===== config.mk =====
export PLATFORM = ihp-sg13g2
export DESIGN_NAME = tqvp_prism_infilt
export DESIGN_NICKNAME = d
export VERILOG_FILES = /design/src/rtl/prism_pkg.sv /design/src/rtl/prism_glitch_filt.sv /design/src/rtl/tqvp_prism_infilt.sv
export SDC_FILE = /design/constraint.sdc
export NUM_CORES = 1
export LEC_CHECK = 0
export BUFFER_PORTS_ARGS = -buffer_cell sg13g2_buf_4
export CAP_MARGIN = 0
export CORE_UTILIZATION = 50
export DETAILED_ROUTE_END_ITERATION = 7
export PLACE_DENSITY = 0.85
export SLEW_MARGIN = 20
export SYNTH_ARGS = -nofsm -noshare
export SYNTH_HDL_FRONTEND = slang
export SYNTH_HIERARCHICAL = 1
export SYNTH_SLANG_ARGS = --single-unit

===== constraint.sdc =====
create_clock -name clk -period 1.87 [get_ports clk]
set_input_delay 0.187 -clock clk [delete_from_list [all_inputs] [get_ports clk]]
set_output_delay 0.187 -clock clk [all_outputs]
set_load 0.02 [all_outputs]

===== src/rtl/prism_pkg.sv =====
// Shared constants for the PRISM input-conditioning stage: default widths and the
// in_data bit span that the filtered bus drives.
package prism_pkg;
   localparam int IN_DATA_LSB      = 0;
   localparam int IN_DATA_MSB      = 7;
   localparam int INFILT_WIDTH     = IN_DATA_MSB - IN_DATA_LSB + 1;
   localparam int INFILT_FILT_BITS = 4;
endpackage


===== src/rtl/prism_glitch_filt.sv =====
// One bit of glitch filtering: stability counter, filtered level, and registered
// rise/fall pulses derived from the filtered level and its delayed copy.
module prism_glitch_filt #(
   parameter int FILT_BITS = 4
) (
   input  logic                 clk,
   input  logic                 rst,
   input  logic                 src,
   input  logic                 bypass,
   input  logic [FILT_BITS-1:0] filt_len,
   output logic                 filt,
   output logic                 rise,
   output logic                 fall
);
   logic [FILT_BITS-1:0] cnt;
   logic                 filt_d;

   // cnt never exceeds filt_len, so the increment cannot wrap.
   always_ff @(posedge clk or posedge rst) begin
      if (rst) begin
         cnt    <= '0;
         filt   <= 1'b0;
         filt_d <= 1'b0;
         rise   <= 1'b0;
         fall   <= 1'b0;
      end else begin
         filt_d <= filt;
         rise   <= filt & ~filt_d;
         fall   <= ~filt & filt_d;
         if (bypass) begin
            filt <= src;
            cnt  <= '0;
         end else if (src == filt) begin
            cnt <= '0;
         end else if (cnt >= filt_len) begin
            filt <= src;
            cnt  <= '0;
         end else begin
            cnt <= cnt + 1'b1;
         end
      end
   end
endmodule


===== src/rtl/tqvp_prism_infilt.sv =====
// Input conditioning ahead of PRISM in_data: per-bit glitch filters, sticky edge flags
// and masked irq. Define PRISM_INFILT_SYNC_EN to add a 2-flop synchronizer on in_raw.
module tqvp_prism_infilt
   import prism_pkg::*;
#(
   parameter int WIDTH     = INFILT_WIDTH,
   parameter int FILT_BITS = INFILT_FILT_BITS
) (
   input  logic                 clk,
   input  logic                 rst,
   input  logic [WIDTH-1:0]     in_raw,
   input  logic [FILT_BITS-1:0] filt_len,
   input  logic [WIDTH-1:0]     bypass,
   input  logic [WIDTH-1:0]     rise_en,
   input  logic [WIDTH-1:0]     fall_en,
   input  logic [WIDTH-1:0]     irq_mask,
   input  logic [WIDTH-1:0]     flag_clr,
   output logic [WIDTH-1:0]     in_filt,
   output logic [WIDTH-1:0]     rise,
   output logic [WIDTH-1:0]     fall,
   output logic [WIDTH-1:0]     flags,
   output logic                 irq
);
   logic [WIDTH-1:0] src;
   logic [WIDTH-1:0] flags_next;

`ifdef PRISM_INFILT_SYNC_EN
   logic [WIDTH-1:0] sync_q1;
   logic [WIDTH-1:0] sync_q2;

   always_ff @(posedge clk or posedge rst) begin
      if (rst) begin
         sync_q1 <= '0;
         sync_q2 <= '0;
      end else begin
         sync_q1 <= in_raw;
         sync_q2 <= sync_q1;
      end
   end
   assign src = sync_q2;
`else
   assign src = in_raw;
`endif

   for (genvar i = 0; i < WIDTH; i++) begin : g_bit
      prism_glitch_filt #(.FILT_BITS(FILT_BITS)) u_filt (
         .clk      (clk),
         .rst      (rst),
         .src      (src[i]),
         .bypass   (bypass[i]),
         .filt_len (filt_len),
         .filt     (in_filt[i]),
         .rise     (rise[i]),
         .fall     (fall[i])
      );
   end

   // A new edge in the same cycle as a clear keeps the flag set so no edge is lost.
   always_comb begin
      flags_next = (flags & ~flag_clr) | (rise & rise_en) | (fall & fall_en);
   end

   always_ff @(posedge clk or posedge rst) begin
      if (rst) begin
         flags <= '0;
         irq   <= 1'b0;
      end else begin
         flags <= flags_next;
         irq   <= |(flags_next & irq_mask);
      end
   end
endmodule


### Word level (Yosys, flattened, before mapping)

Index checks and enable logic that the tools add are counted.

| storage, ports and cells | value |
|---|---|
| word-level logic and storage cells | 178 |
| register bits after elaboration | 73 |
| input bits | 54 |

| operators by class | value |
|---|---|
| muxes and demuxes | 48 |
| eq/ne operators | 16 |
| add/sub/neg operators | 8 |
| reductions and logical operators | 17 |
| bitwise operators | 39 |
| magnitude comparators | 8 |

Operators with widths:

| kind | count |
|---|---|
| 4-bit 2-to-1 mux | 24 |
| 4-bit by 1-bit adder with 4-bit output (second input constant) | 8 |
| 8-bit bitwise AND | 4 |
| 4-bit greater-or-equal comparator | 8 |
| 1-bit 2-to-1 mux | 24 |
| 1-bit bitwise AND | 16 |
| 2-bit inequality test (second input constant) | 8 |
| 1-bit inverter | 16 |
| 8-bit OR | 2 |
| 2-bit AND reduction | 8 |
| 2-bit nonzero test | 8 |
| 1-bit == test | 8 |
| 8-bit inverter | 1 |
| 8-bit OR reduction | 1 |

### Longest topological paths before layout

Gate-level depths: netlist of the first run.

| depth | value |
|---|---|
| word-level depth | 6 |
| gate-level depth with buffers | 4 |

### Modules after synthesis

The synthesis of the first run kept the hierarchy.

By module, submodules not included:

| module | area an instance (µm²) | cells an instance | instances | seq. area each (µm²) |
|---|---|---|---|---|
| prism_glitch_filt | 685.8 | 36 | 8 | 391.9 |
| tqvp_prism_infilt | 761.9 | 46 | 1 | 440.9 |

### Least setup slack after synthesis of the first run

OpenSTA, ideal clock, no wires.

| timing | value |
|---|---|
| path type | register -> register |
| start | reg g_bit[0].u_filt.cnt[2] |
| end | reg g_bit[0].u_filt.filt |
| data arrival time | 730 ps |
| path slack | 1021 ps |
| setup time | 120 ps |
| required time | 1750 ps |
| buffers on the path | 0 |
| cell stages (with the launch flop) | 5 |
| clock period less this slack | 849 ps |
| cell sequence | dfrbpq_1 > or2_1 > a221oi_1 > a221oi_1 > mux2_1 |

| between the ends | value |
|---|---|
| word-level cells in the longest chain between the ends | 3 |

Ends and longest elaborated chain:

| element | RTL line | text |
|---|---|---|
| from (decl) | prism_glitch_filt.sv:15 | `logic [FILT_BITS-1:0] cnt;` |
| from (signal assigned) | prism_glitch_filt.sv:39 | `cnt <= cnt + 1'b1;` |
| 4-bit greater-or-equal comparator | prism_glitch_filt.sv:35 | `end else if (cnt >= filt_len) begin` |
| 2-bit nonzero test (no line) | - |  |
| 2-bit AND reduction (no line) | - |  |
| to (signal assigned) | prism_glitch_filt.sv:31 | `filt <= src;` |
| to (signal assigned) | prism_glitch_filt.sv:36 | `filt <= src;` |
| to (decl) | prism_glitch_filt.sv:11 | `output logic filt,` |

No other way between the ends.
A chain may end at the register's enable or synchronous reset.

### Final worst setup path of the first run

| timing | value |
|---|---|
| start | reg g_bit[3].u_filt.cnt[2] |
| end | reg g_bit[3].u_filt.cnt[0] |

| between the ends | value |
|---|---|
| word-level cells in the longest chain between the ends | 4 |

Ends and longest elaborated chain:

| element | RTL line | text |
|---|---|---|
| from (decl) | prism_glitch_filt.sv:15 |  |
| from (signal assigned) | prism_glitch_filt.sv:39 |  |
| 4-bit greater-or-equal comparator | prism_glitch_filt.sv:35 |  |
| 4-bit 2-to-1 mux | prism_glitch_filt.sv:35 |  |
| 4-bit 2-to-1 mux | prism_glitch_filt.sv:33 | `end else if (src == filt) begin` |
| 4-bit 2-to-1 mux | prism_glitch_filt.sv:30 | `if (bypass) begin` |

No other way between the ends.

==> metrics.yaml, run 1 <==
timing:
  fin_ws_ps: 847
  fmax_mhz: 978
  finClkSkew_ps: 3.03
  worst_pin_slew_ps: 289
  setup_tns_ps: 0
  slew_headroom: 0.885
  hold_slack_ps: 48.2
  hold_viol_final: 0
  fin_crit_ps: 1020
  drv_fanout: 1
  rsz0062_at_grt: "no"
  maxSlewViolCount: 0
  fin_crit_sh: 0.547
  setup_violations: 0
setup_path:
  cp_cell_sequence: "or2_1, a221oi_1, a221oi_1, nor2b_1"
  crit_fanout: 5
  end_kind: "register"
  crit_top_cell: "a221oi_1"
  crit_family: "compound AO/OA/AOI/OAI gates"
  critPathKind: "register to register"
  r2r_slack_ps: 850
  worstPathArrival_ps: 1230
  cp_num_buf_inv: 0
  slowest_stage: "a221oi_1"
  r2r_start: "g_bit[3].u_filt/cnt[2]"
  cp-start-kind: "register"
  slowest_delay_ps: 300
  critPathRequiredTime_ps: 2080
  cp-startpoint: "g_bit[3].u_filt/cnt[2]"
finish:
  fin_nets: 500
  area_growth_pct: 27.7
  final_cell_mix: "87 x buf_4, 73 x dfrbpq_1, 36 x nand2_1"
  antennaDiodeCount: 0
  drive_gt1_frac: 0.251
  final_common_cell: "buf_4"
grt:
  overflow: 0
  antenna_found_initial: 0
  grt_pass1_wl_um: 18200
  grt_usage: 0.0766
  grt_max_degree: 17
  grt_pass1_vias: 2648
flow_run:
  drv_cap: 0
synth:
  ys.warnings.count: 11
  postSynthCellCount: 334
  ys_seq_area_frac: 0.572
  yosysUniqueCellTypes: 17
  synth_nets: 388
  syn_area_per_cell_sq_um: 18.7
  synth.cell_area_sq_mm: 0.00625
  ys_ff_latch: 73
route:
  via_count: 2666
  dr.pass1.iters: 4
  routedWlPerCell_um: 25.9
  via_per_inst: 5.91
  drt_iter0_drc: 184
  routed_wl_um: 11700
  drc_errors: 0
  drtAntennaViolNets: 0
die:
  die-height_um: 147
  well_tap_count: 0
  pin_count: 87
  initial_utilization: 0.512
  die_area_sq_mm: 0.0215
  die_w_um: 147
  num_rows: 29
  coreArea_sq_mm: 0.0122
power:
  vdd_drop_max_v: 0.00619
  power.density_mw_per_mm2: 485
  power.leakage_uw: 0.329
  pwr-share-comb: 0.117
  power.internal_uw: 3180
  p_sw_uw: 692
  switching_share: 0.179
  p_seq_frac: 0.608
  clockPowerShare: 0.276
clocking:
  clock_latency_ps: 330
  cts_sinks: 73
  cts_setup_buffers: 0
  clk_pin_slew_ps: 30
  ctsHoldBuffers: 0
  cts_max_level: 4
  clockRootBuffer: "buf_4"
  cts_resized: 0
  cts_tree: "done"
  numCtsBuffers: 17
  clock_path_buffers: 2
placement:
  portBuffers: 86
  gp_congestion: 0.486
  hpwlAfterDp_um: 9430
  dp_slack_ps: 647
min_path:
  hold_start: "in_raw[5]"
  min_path_type: "primary input to register"
status:
  outcome: "finished with violations"
  violations: "fanout limit"
==> cells in the mapped netlist <==
cell type | number | area share
a221oi_1 | 24 | 0.056
a22oi_1 | 5 | 0.0087
and2_1 | 24 | 0.035
dfrbpq_1 | 73 | 0.57
inv_1 | 26 | 0.023
mux2_1 | 8 | 0.023
nand2_1 | 36 | 0.042
nand2_2 | 2 | 0.0035
nand2b_1 | 23 | 0.033
nand3_1 | 15 | 0.022
nand4_1 | 1 | 0.0017
nor2b_1 | 24 | 0.035
nor2b_2 | 8 | 0.016
o21ai_1 | 17 | 0.025
or2_1 | 8 | 0.012
xnor2_1 | 16 | 0.037
xor2_1 | 24 | 0.056
==> state kept, by name, summed over array words and instances (netlist names) <==
name / cells
g_bit.u_filt/rise: 8
g_bit.u_filt/filt: 8
irq: 1
flags: 8
g_bit.u_filt/cnt: 32
g_bit.u_filt/fall: 8
g_bit.u_filt/filt_d: 8
==> final timing paths <==
check,cells after the start,endpoint
min reg2reg,1,g_bit[6].u_filt/rise
min in group asynchronous,2,flags[3]
max,4,g_bit[3].u_filt/cnt[0]
max reg2reg,4,g_bit[3].u_filt/cnt[0]
min,2,g_bit[5].u_filt/filt
max in group asynchronous,3,g_bit[3].u_filt/cnt[3]
==> cells by family after synthesis <==
kind of cell           synth area share
XOR/XNOR                         0.0929
AND/OR/NAND/NOR                   0.200
buffers and inverters            0.0226
multiplexers                     0.0232
flip-flops                        0.572
AO/OA/AOI/OAI                    0.0891
==> worst reg2reg max path, delay by kind of cell, from the launching register on <==
kind / cells / stage delay, ps
flip-flops: 1 / 230
AND/OR/NAND/NOR: 2 / 250
AO/OA/AOI/OAI: 2 / 410
==> power groups by stage <==
stage,combinational [uW],sequential [uW],clock [uW]
after global routing,488,2360,1150
after detailed placement,454,2370,0
after CTS,456,2350,1090
final,452,2350,1070
after global placement,441,2370,0
after floorplan,173,2400,0
==> layout make-up <==
| type | count | area (sq um) |
|---|---|---|
| multi-input cells | 235 | 2530 |
| clock buffers | 17 | 392 |
| fillers | 563 | 4230 |
| repair buffers | 93 | 1300 |
| clock inverters | 7 | 38.1 |
| inverters | 26 | 142 |
| flip-flops and latches | 73 | 3580 |
==> routing by layer <==
metal / global-route usage / routed length (um) / vias to the layer above
Metal1: - / - / 1416
Metal2: 0.213 / 6670 / 1180
Metal3: 0.106 / 4710 / 68
Metal4: 0.00107 / 309 / 2
Metal5: 0 / 5 / -
==> per-stage QoR <==
stage,total power (uW),area (sq um),std cells,utilization
after floorplan,2580,6250,334,-
after global placement,2810,7550,427,0.618
after detailed placement,2830,7550,427,0.618
after CTS,3900,7980,451,0.654
after global routing,4000,7980,451,0.654
final,3870,7980,451,0.654
No activity file was read; power rests on OpenSTA's default activity.
==> inputs of run 2 (changes only) <==
- ABC_AREA: default -> 1
- CORE_UTILIZATION: 50 -> 49
- PLACE_DENSITY: 0.85 -> 0.86
- clock period: 1.87 -> 0.9 ns (I/O delays scaled with it)
==> metrics.yaml, run 2 <==
synth:
  ys_seq_area_frac: 0.544
  synth.cell_area_sq_mm: 0.00658
  synth_top_area_cell: "dfrbpq_1"
  synth_top_area_share: 0.544
  ys.warnings.count: 11
  ys_ff_latch: 73
  synth-xor-area-share: 0.0530
  postSynthCellCount: 421
  ys.flop_type: "dfrbpq_1"
  synth_compound_area_frac: 0.0287
  yosysMostFrequentCell: "nand2_1"
  yosysUniqueCellTypes: 14
  synth_common_cells: "112 x nand2_1, 73 x dfrbpq_1, 42 x nor2_1"
  synth_comb_area_leader: "simple AND/OR/NAND/NOR gates"
  muxShareOfSynthArea: 0
  synth_nets: 475
  synth_area_leaders: "dfrbpq_1 54%, nand2_1 12%, nor2_1 4.6%"
  syn_area_per_cell_sq_um: 15.6
  yosys.area_share.simple: 0.323
timing:
  fin_crit_sh: 0.969
  maxSlewViolCount: 0
  finClkSkew_ps: 3.81
  fin_crit_ps: 872
  setup_violations: 0
  slew_headroom: 0.904
  worst_pin_slew_ps: 241
  fmax_mhz: 1150
  hold_viol_final: 0
  drv_fanout: 1
power:
  vdd_drop_max_v: 0.0117
  power.density_mw_per_mm2: 918
  power_uw: 8240
  power.leakage_uw: 0.334
setup_path:
  rr_worst_depth: 3
  critPathKind: "primary input to register"
  cp-start-kind: "primary input"
  crit_fanout: 2
  worstPathArrival_ps: 1090
  critPathRequiredTime_ps: 1120
  end_kind: "register"
die:
  num_rows: 30
  pin_count: 87
  coreArea_sq_mm: 0.0131
  die_w_um: 151
  die-height_um: 151
  initial_utilization: 0.503
  well_tap_count: 0
  die_area_sq_mm: 0.0228
status:
  outcome: "finished with violations"
  violations: "fanout limit"
min_path:
  min_path_type: "primary input to register"
  hold_depth: 3
finish:
  fill_cells: 604
  antennaDiodeCount: 0
  area_growth_pct: 36.6
  final_cell_mix: "111 x nand2_1, 88 x buf_4, 58 x dfrbpq_1"
  fin_nets: 625
  final_util: 0.688
  drive_gt1_frac: 0.337
  fin_area_sq_mm: 0.00898
  largest_reg_flops: 32
  final_common_cell: "nand2_1"
  top_register: "g_bit.u_filt/cnt"
  multiInputGateArea_sq_mm: 0.00266
  final-seq-area_sq_mm: 0.00360
route:
  drc_errors: 0
  drtAntennaViolNets: 0
  routed_wl_um: 13100
  via_per_inst: 5.24
  drt_iter0_drc: 169
  via_count: 3017
  dr.pass1.iters: 4
  routedWlPerCell_um: 22.8
placement:
  hpwlAfterDp_um: 9780
  gp_congestion: 0.515
  placed_cell_area_sq_mm: 0.00800
  portBuffers: 86
clocking:
  clock_path_buffers: 2
  numCtsBuffers: 17
  clk_pin_slew_ps: 30
  cts_sinks: 73
  cts_tree: "done"
  cts_max_level: 4
  clockRootBuffer: "buf_4"
  clock_latency_ps: 340
grt:
  grt_usage: 0.0816
  grt_pass1_wl_um: 20400
  antenna_found_initial: 0
  grt_pass1_vias: 3079
  grt_max_degree: 17
  overflow: 0
flow_run:
  drv_cap: 0
==> run 2: cell count changes after synthesis, moves of 17 or more <==
cell / previous run / this run
nand2_2: 2 / 25
and2_1: 24 / 0
nor2_1: 0 / 42
nand3_1: 15 / 32
o21ai_1: 17 / 0
inv_2: 0 / 28
nand2_1: 36 / 112
a221oi_1: 24 / 0
==> run 2: layer usage <==
| layer | global-route usage | wire length [um] | up-vias |
|---|---|---|---|
| Metal1 | - | - | 1646 |
| Metal2 | 0.216 | 7390 | 1332 |
| Metal3 | 0.121 | 5550 | 39 |
| Metal4 | 0 | 175 | 0 |
| Metal5 | 0 | 0 | - |
==> run 2: final timing paths <==
| kind | startpoint | slack (ps) | end |
|---|---|---|---|
| max in group asynchronous | rst | 540 | g_bit[1].u_filt/fall |
| setup / recovery | rise_en[6] | 30 | flags[6] |
| min in group asynchronous | rst | 150 | g_bit[5].u_filt/fall |
| setup reg to reg | g_bit[6].u_filt/fall | 40 | flags[6] |
| hold reg to reg | g_bit[4].u_filt/filt_d | 240 | g_bit[4].u_filt/rise |
| hold / removal | flag_clr[0] | 20 | flags[0] |
==> run 2: final cells by class <==
class | count | share of cell area
flip-flops and latches | 73 | 0.401
clock inverters | 7 | 0.00424
multi-input cells | 295 | 0.297
clock buffers | 17 | 0.0436
inverters | 53 | 0.0378
repair buffers | 131 | 0.217
==> run 2: where the power goes <==
part | internal [uW] | switching [uW]
clock network | 1360 | 870
logic | 608 | 506
registers | 4740 | 155
==> run 2: worst max-delay path: stages <==
cell and delay [ps]:
dlygate4sd3_1 370, buf_4 80, nand2_1 30, nand3_1 110, dlygate4sd3_1 410
==> run 2: per-stage QoR <==
stage | TNS (ps) | hold WS [ps] | worst slack, ps | cells
global placement | 0 | 227 | 59.0 | 519
floorplan | 0 | 187 | 198 | 421
detailed placement | 0 | 230 | 21.9 | 519
CTS | 0 | 1.86 | 3.72 | 571
finish | 0 | 18.4 | 27.7 | 576
global route | -2.57 | 3.63 | -2.57 | 576
==> run 2: cells by family after synthesis <==
family | Yosys count
simple gates | 255
compound gates | 16
buf+inv | 53
xor+xnor | 24
flops | 73
==> run 2: what timing repair did <==
item / in CTS / in global routing
setup endpoints to repair: 0 / 26
gates resized for setup: 0 / 16
hold endpoints to repair: 21 / 2
setup buffers: 0 / 4
hold buffers: 28 / 4
==> inputs of run 3 (changes only) <==
--- a/config.mk
+++ b/config.mk
@@ -11,2 +11,3 @@
 export CORE_UTILIZATION = 49
+export CTS_CLUSTER_SIZE = 5
 export DETAILED_ROUTE_END_ITERATION = 7
==> constraint.sdc (replaced) <==
create_clock -name clk -period 0.9 [get_ports clk]
set_input_delay 0.045 -clock clk [delete_from_list [all_inputs] [get_ports clk]]
set_output_delay 0.045 -clock clk [all_outputs]
set_load 0.02 [all_outputs]
==> metrics.yaml, run 3 (synthesis results as in run 2) <==
setup_path:
  crit_path_end: "flags[7]"
  cp_cell_sequence: "nand2_1, nand3_1, dlygate4sd3_1"
  cp-start-kind: "register"
  critPathKind: "register to register"
  slowest_delay_ps: 410
  critPathRequiredTime_ps: 1110
  slowest_stage: "dlygate4sd3_1"
  cp-startpoint: "g_bit[7].u_filt/fall"
  worstPathArrival_ps: 1070
  crit_fanout: 2
  r2r-end: "flags[7]"
  rr_worst_depth: 3
  r2r_start: "g_bit[7].u_filt/fall"
  end_kind: "register"
  r2r_slack_ps: 50
route:
  drt_iter0_drc: 191
  routedWlPerCell_um: 22.0
  route.metal3.wl_um: 5450
  top_layer: "Metal4"
  wirelength_metal2_um: 7130
  via_per_inst: 5.24
  drtAntennaViolNets: 0
  routed_wl_um: 12900
  metal4_length_um: 336
  drc_errors: 0
  via_count: 3074
  dr.pass1.iters: 4
die:
  coreArea_sq_mm: 0.0131
  initial_utilization: 0.503
  pin_count: 87
  num_rows: 30
  die_area_sq_mm: 0.0228
  die_w_um: 151
  well_tap_count: 0
  die-height_um: 151
clocking:
  clock_latency_ps: 330
  cts_tree: "done"
  numCtsBuffers: 17
  clock_path_buffers: 2
  clockRootBuffer: "buf_4"
  cts_sinks: 73
  clk_pin_slew_ps: 30
  cts_max_level: 4
timing:
  fin_crit_ps: 855
  maxSlewViolCount: 0
  worst_pin_slew_ps: 253
  fin_ws_ps: 45.1
  slew_headroom: 0.899
  fin_crit_sh: 0.950
  setup_violations: 0
  fmax_mhz: 1170
  finClkSkew_ps: 5.62
  drv_fanout: 1
  hold_viol_final: 0
power:
  vdd_drop_max_v: 0.0139
  power.leakage_uw: 0.326
  power.density_mw_per_mm2: 900
placement:
  gp_congestion: 0.515
  portBuffers: 86
  dp_slack_ps: 7.86
  hpwlAfterDp_um: 9490
finish:
  final_util: 0.702
  area_growth_pct: 39.5
  final_cell_mix: "111 x nand2_1, 91 x buf_4, 64 x dfrbpq_1"
  final_common_cell: "nand2_1"
  drive_gt1_frac: 0.327
  antennaDiodeCount: 0
  fill_cells: 582
  largest_reg_flops: 32
  top_register: "g_bit.u_filt/cnt"
  fin_nets: 636
flow_run:
  drv_cap: 0
grt:
  grt_pass1_vias: 3175
  antenna_found_initial: 0
  overflow: 0
  grt_max_degree: 17
  grt_pass1_wl_um: 20200
  grt_usage: 0.0798
min_path:
  hold_depth: 5
  min_path_type: "primary input to register"
status:
  violations: "fanout limit"
  outcome: "finished with violations"
==> run 3: cell types whose count changed in the layout (fill, tap and decap cells not counted) <==
cell and change:
dlygate4sd3_1 +11, dfrbpq_1 +6, dfrbpq_2 -6, buf_1 -4, buf_4 +3, buf_2 +1
==> run 3: how the worst min path moves through the flow <==
stage                            to         from  slack, ps
6_report       g_bit[4].u_filt/filt  filt_len[3]         20
5_1_grt        g_bit[4].u_filt/filt  filt_len[3]          6
4_1_cts        g_bit[4].u_filt/filt  filt_len[3]         10
3_5_place_dp   g_bit[2].u_filt/filt    in_raw[2]        220
3_3_place_gp   g_bit[0].u_filt/filt    in_raw[0]        210
2_1_floorplan  g_bit[0].u_filt/filt    in_raw[0]        140
==> run 3: layout make-up <==
class                   instances  area, sq um  share of cell area
clock buffers                  17          392              0.0427
inverters                      53          339              0.0370
multi-input cells             295         2660               0.290
repair buffers                142         2150               0.234
flip-flops and latches         73         3590               0.392
clock inverters                 7         38.1             0.00415
==> run 3: what timing repair did <==
action,in CTS,in global routing
hold buffers,40,4
resized for setup,0,10
hold endpoints to repair,49,2
setup endpoints to repair,0,29
setup buffers,0,6
==> run 3: layer usage <==
metal,global-route usage,vias up
Metal1,-,1668
Metal2,0.210,1355
Metal3,0.119,51
Metal4,0,0
Metal5,0,-
==> run 3: critical path, delay by kind of cell (launching register included) <==
family        cells  cell delay [ps]
simple gates      2              140
buf+inv           1              410
flops             1              190
==> run 3: where the power goes <==
part | total (uW) | switching [uW] | internal [uW]
sequential | 4890 | 159 | 4740
clock | 2210 | 851 | 1360
combinational | 1150 | 507 | 645
total | 8260 | 1520 | 6740
==> run 3: stage by stage <==
stage               power [uW]  cell area, sq um  TNS (ps)  cells  hold slack, ps
finish                    8260              9170         0    587            19.6
global route              8590              9170     -29.2    587            6.14
CTS                       8280              9070         0    582            11.8
detailed placement        5900              7990         0    518             216
global placement          5870              7990         0    518             213
floorplan                 5360              6580         0    421             142
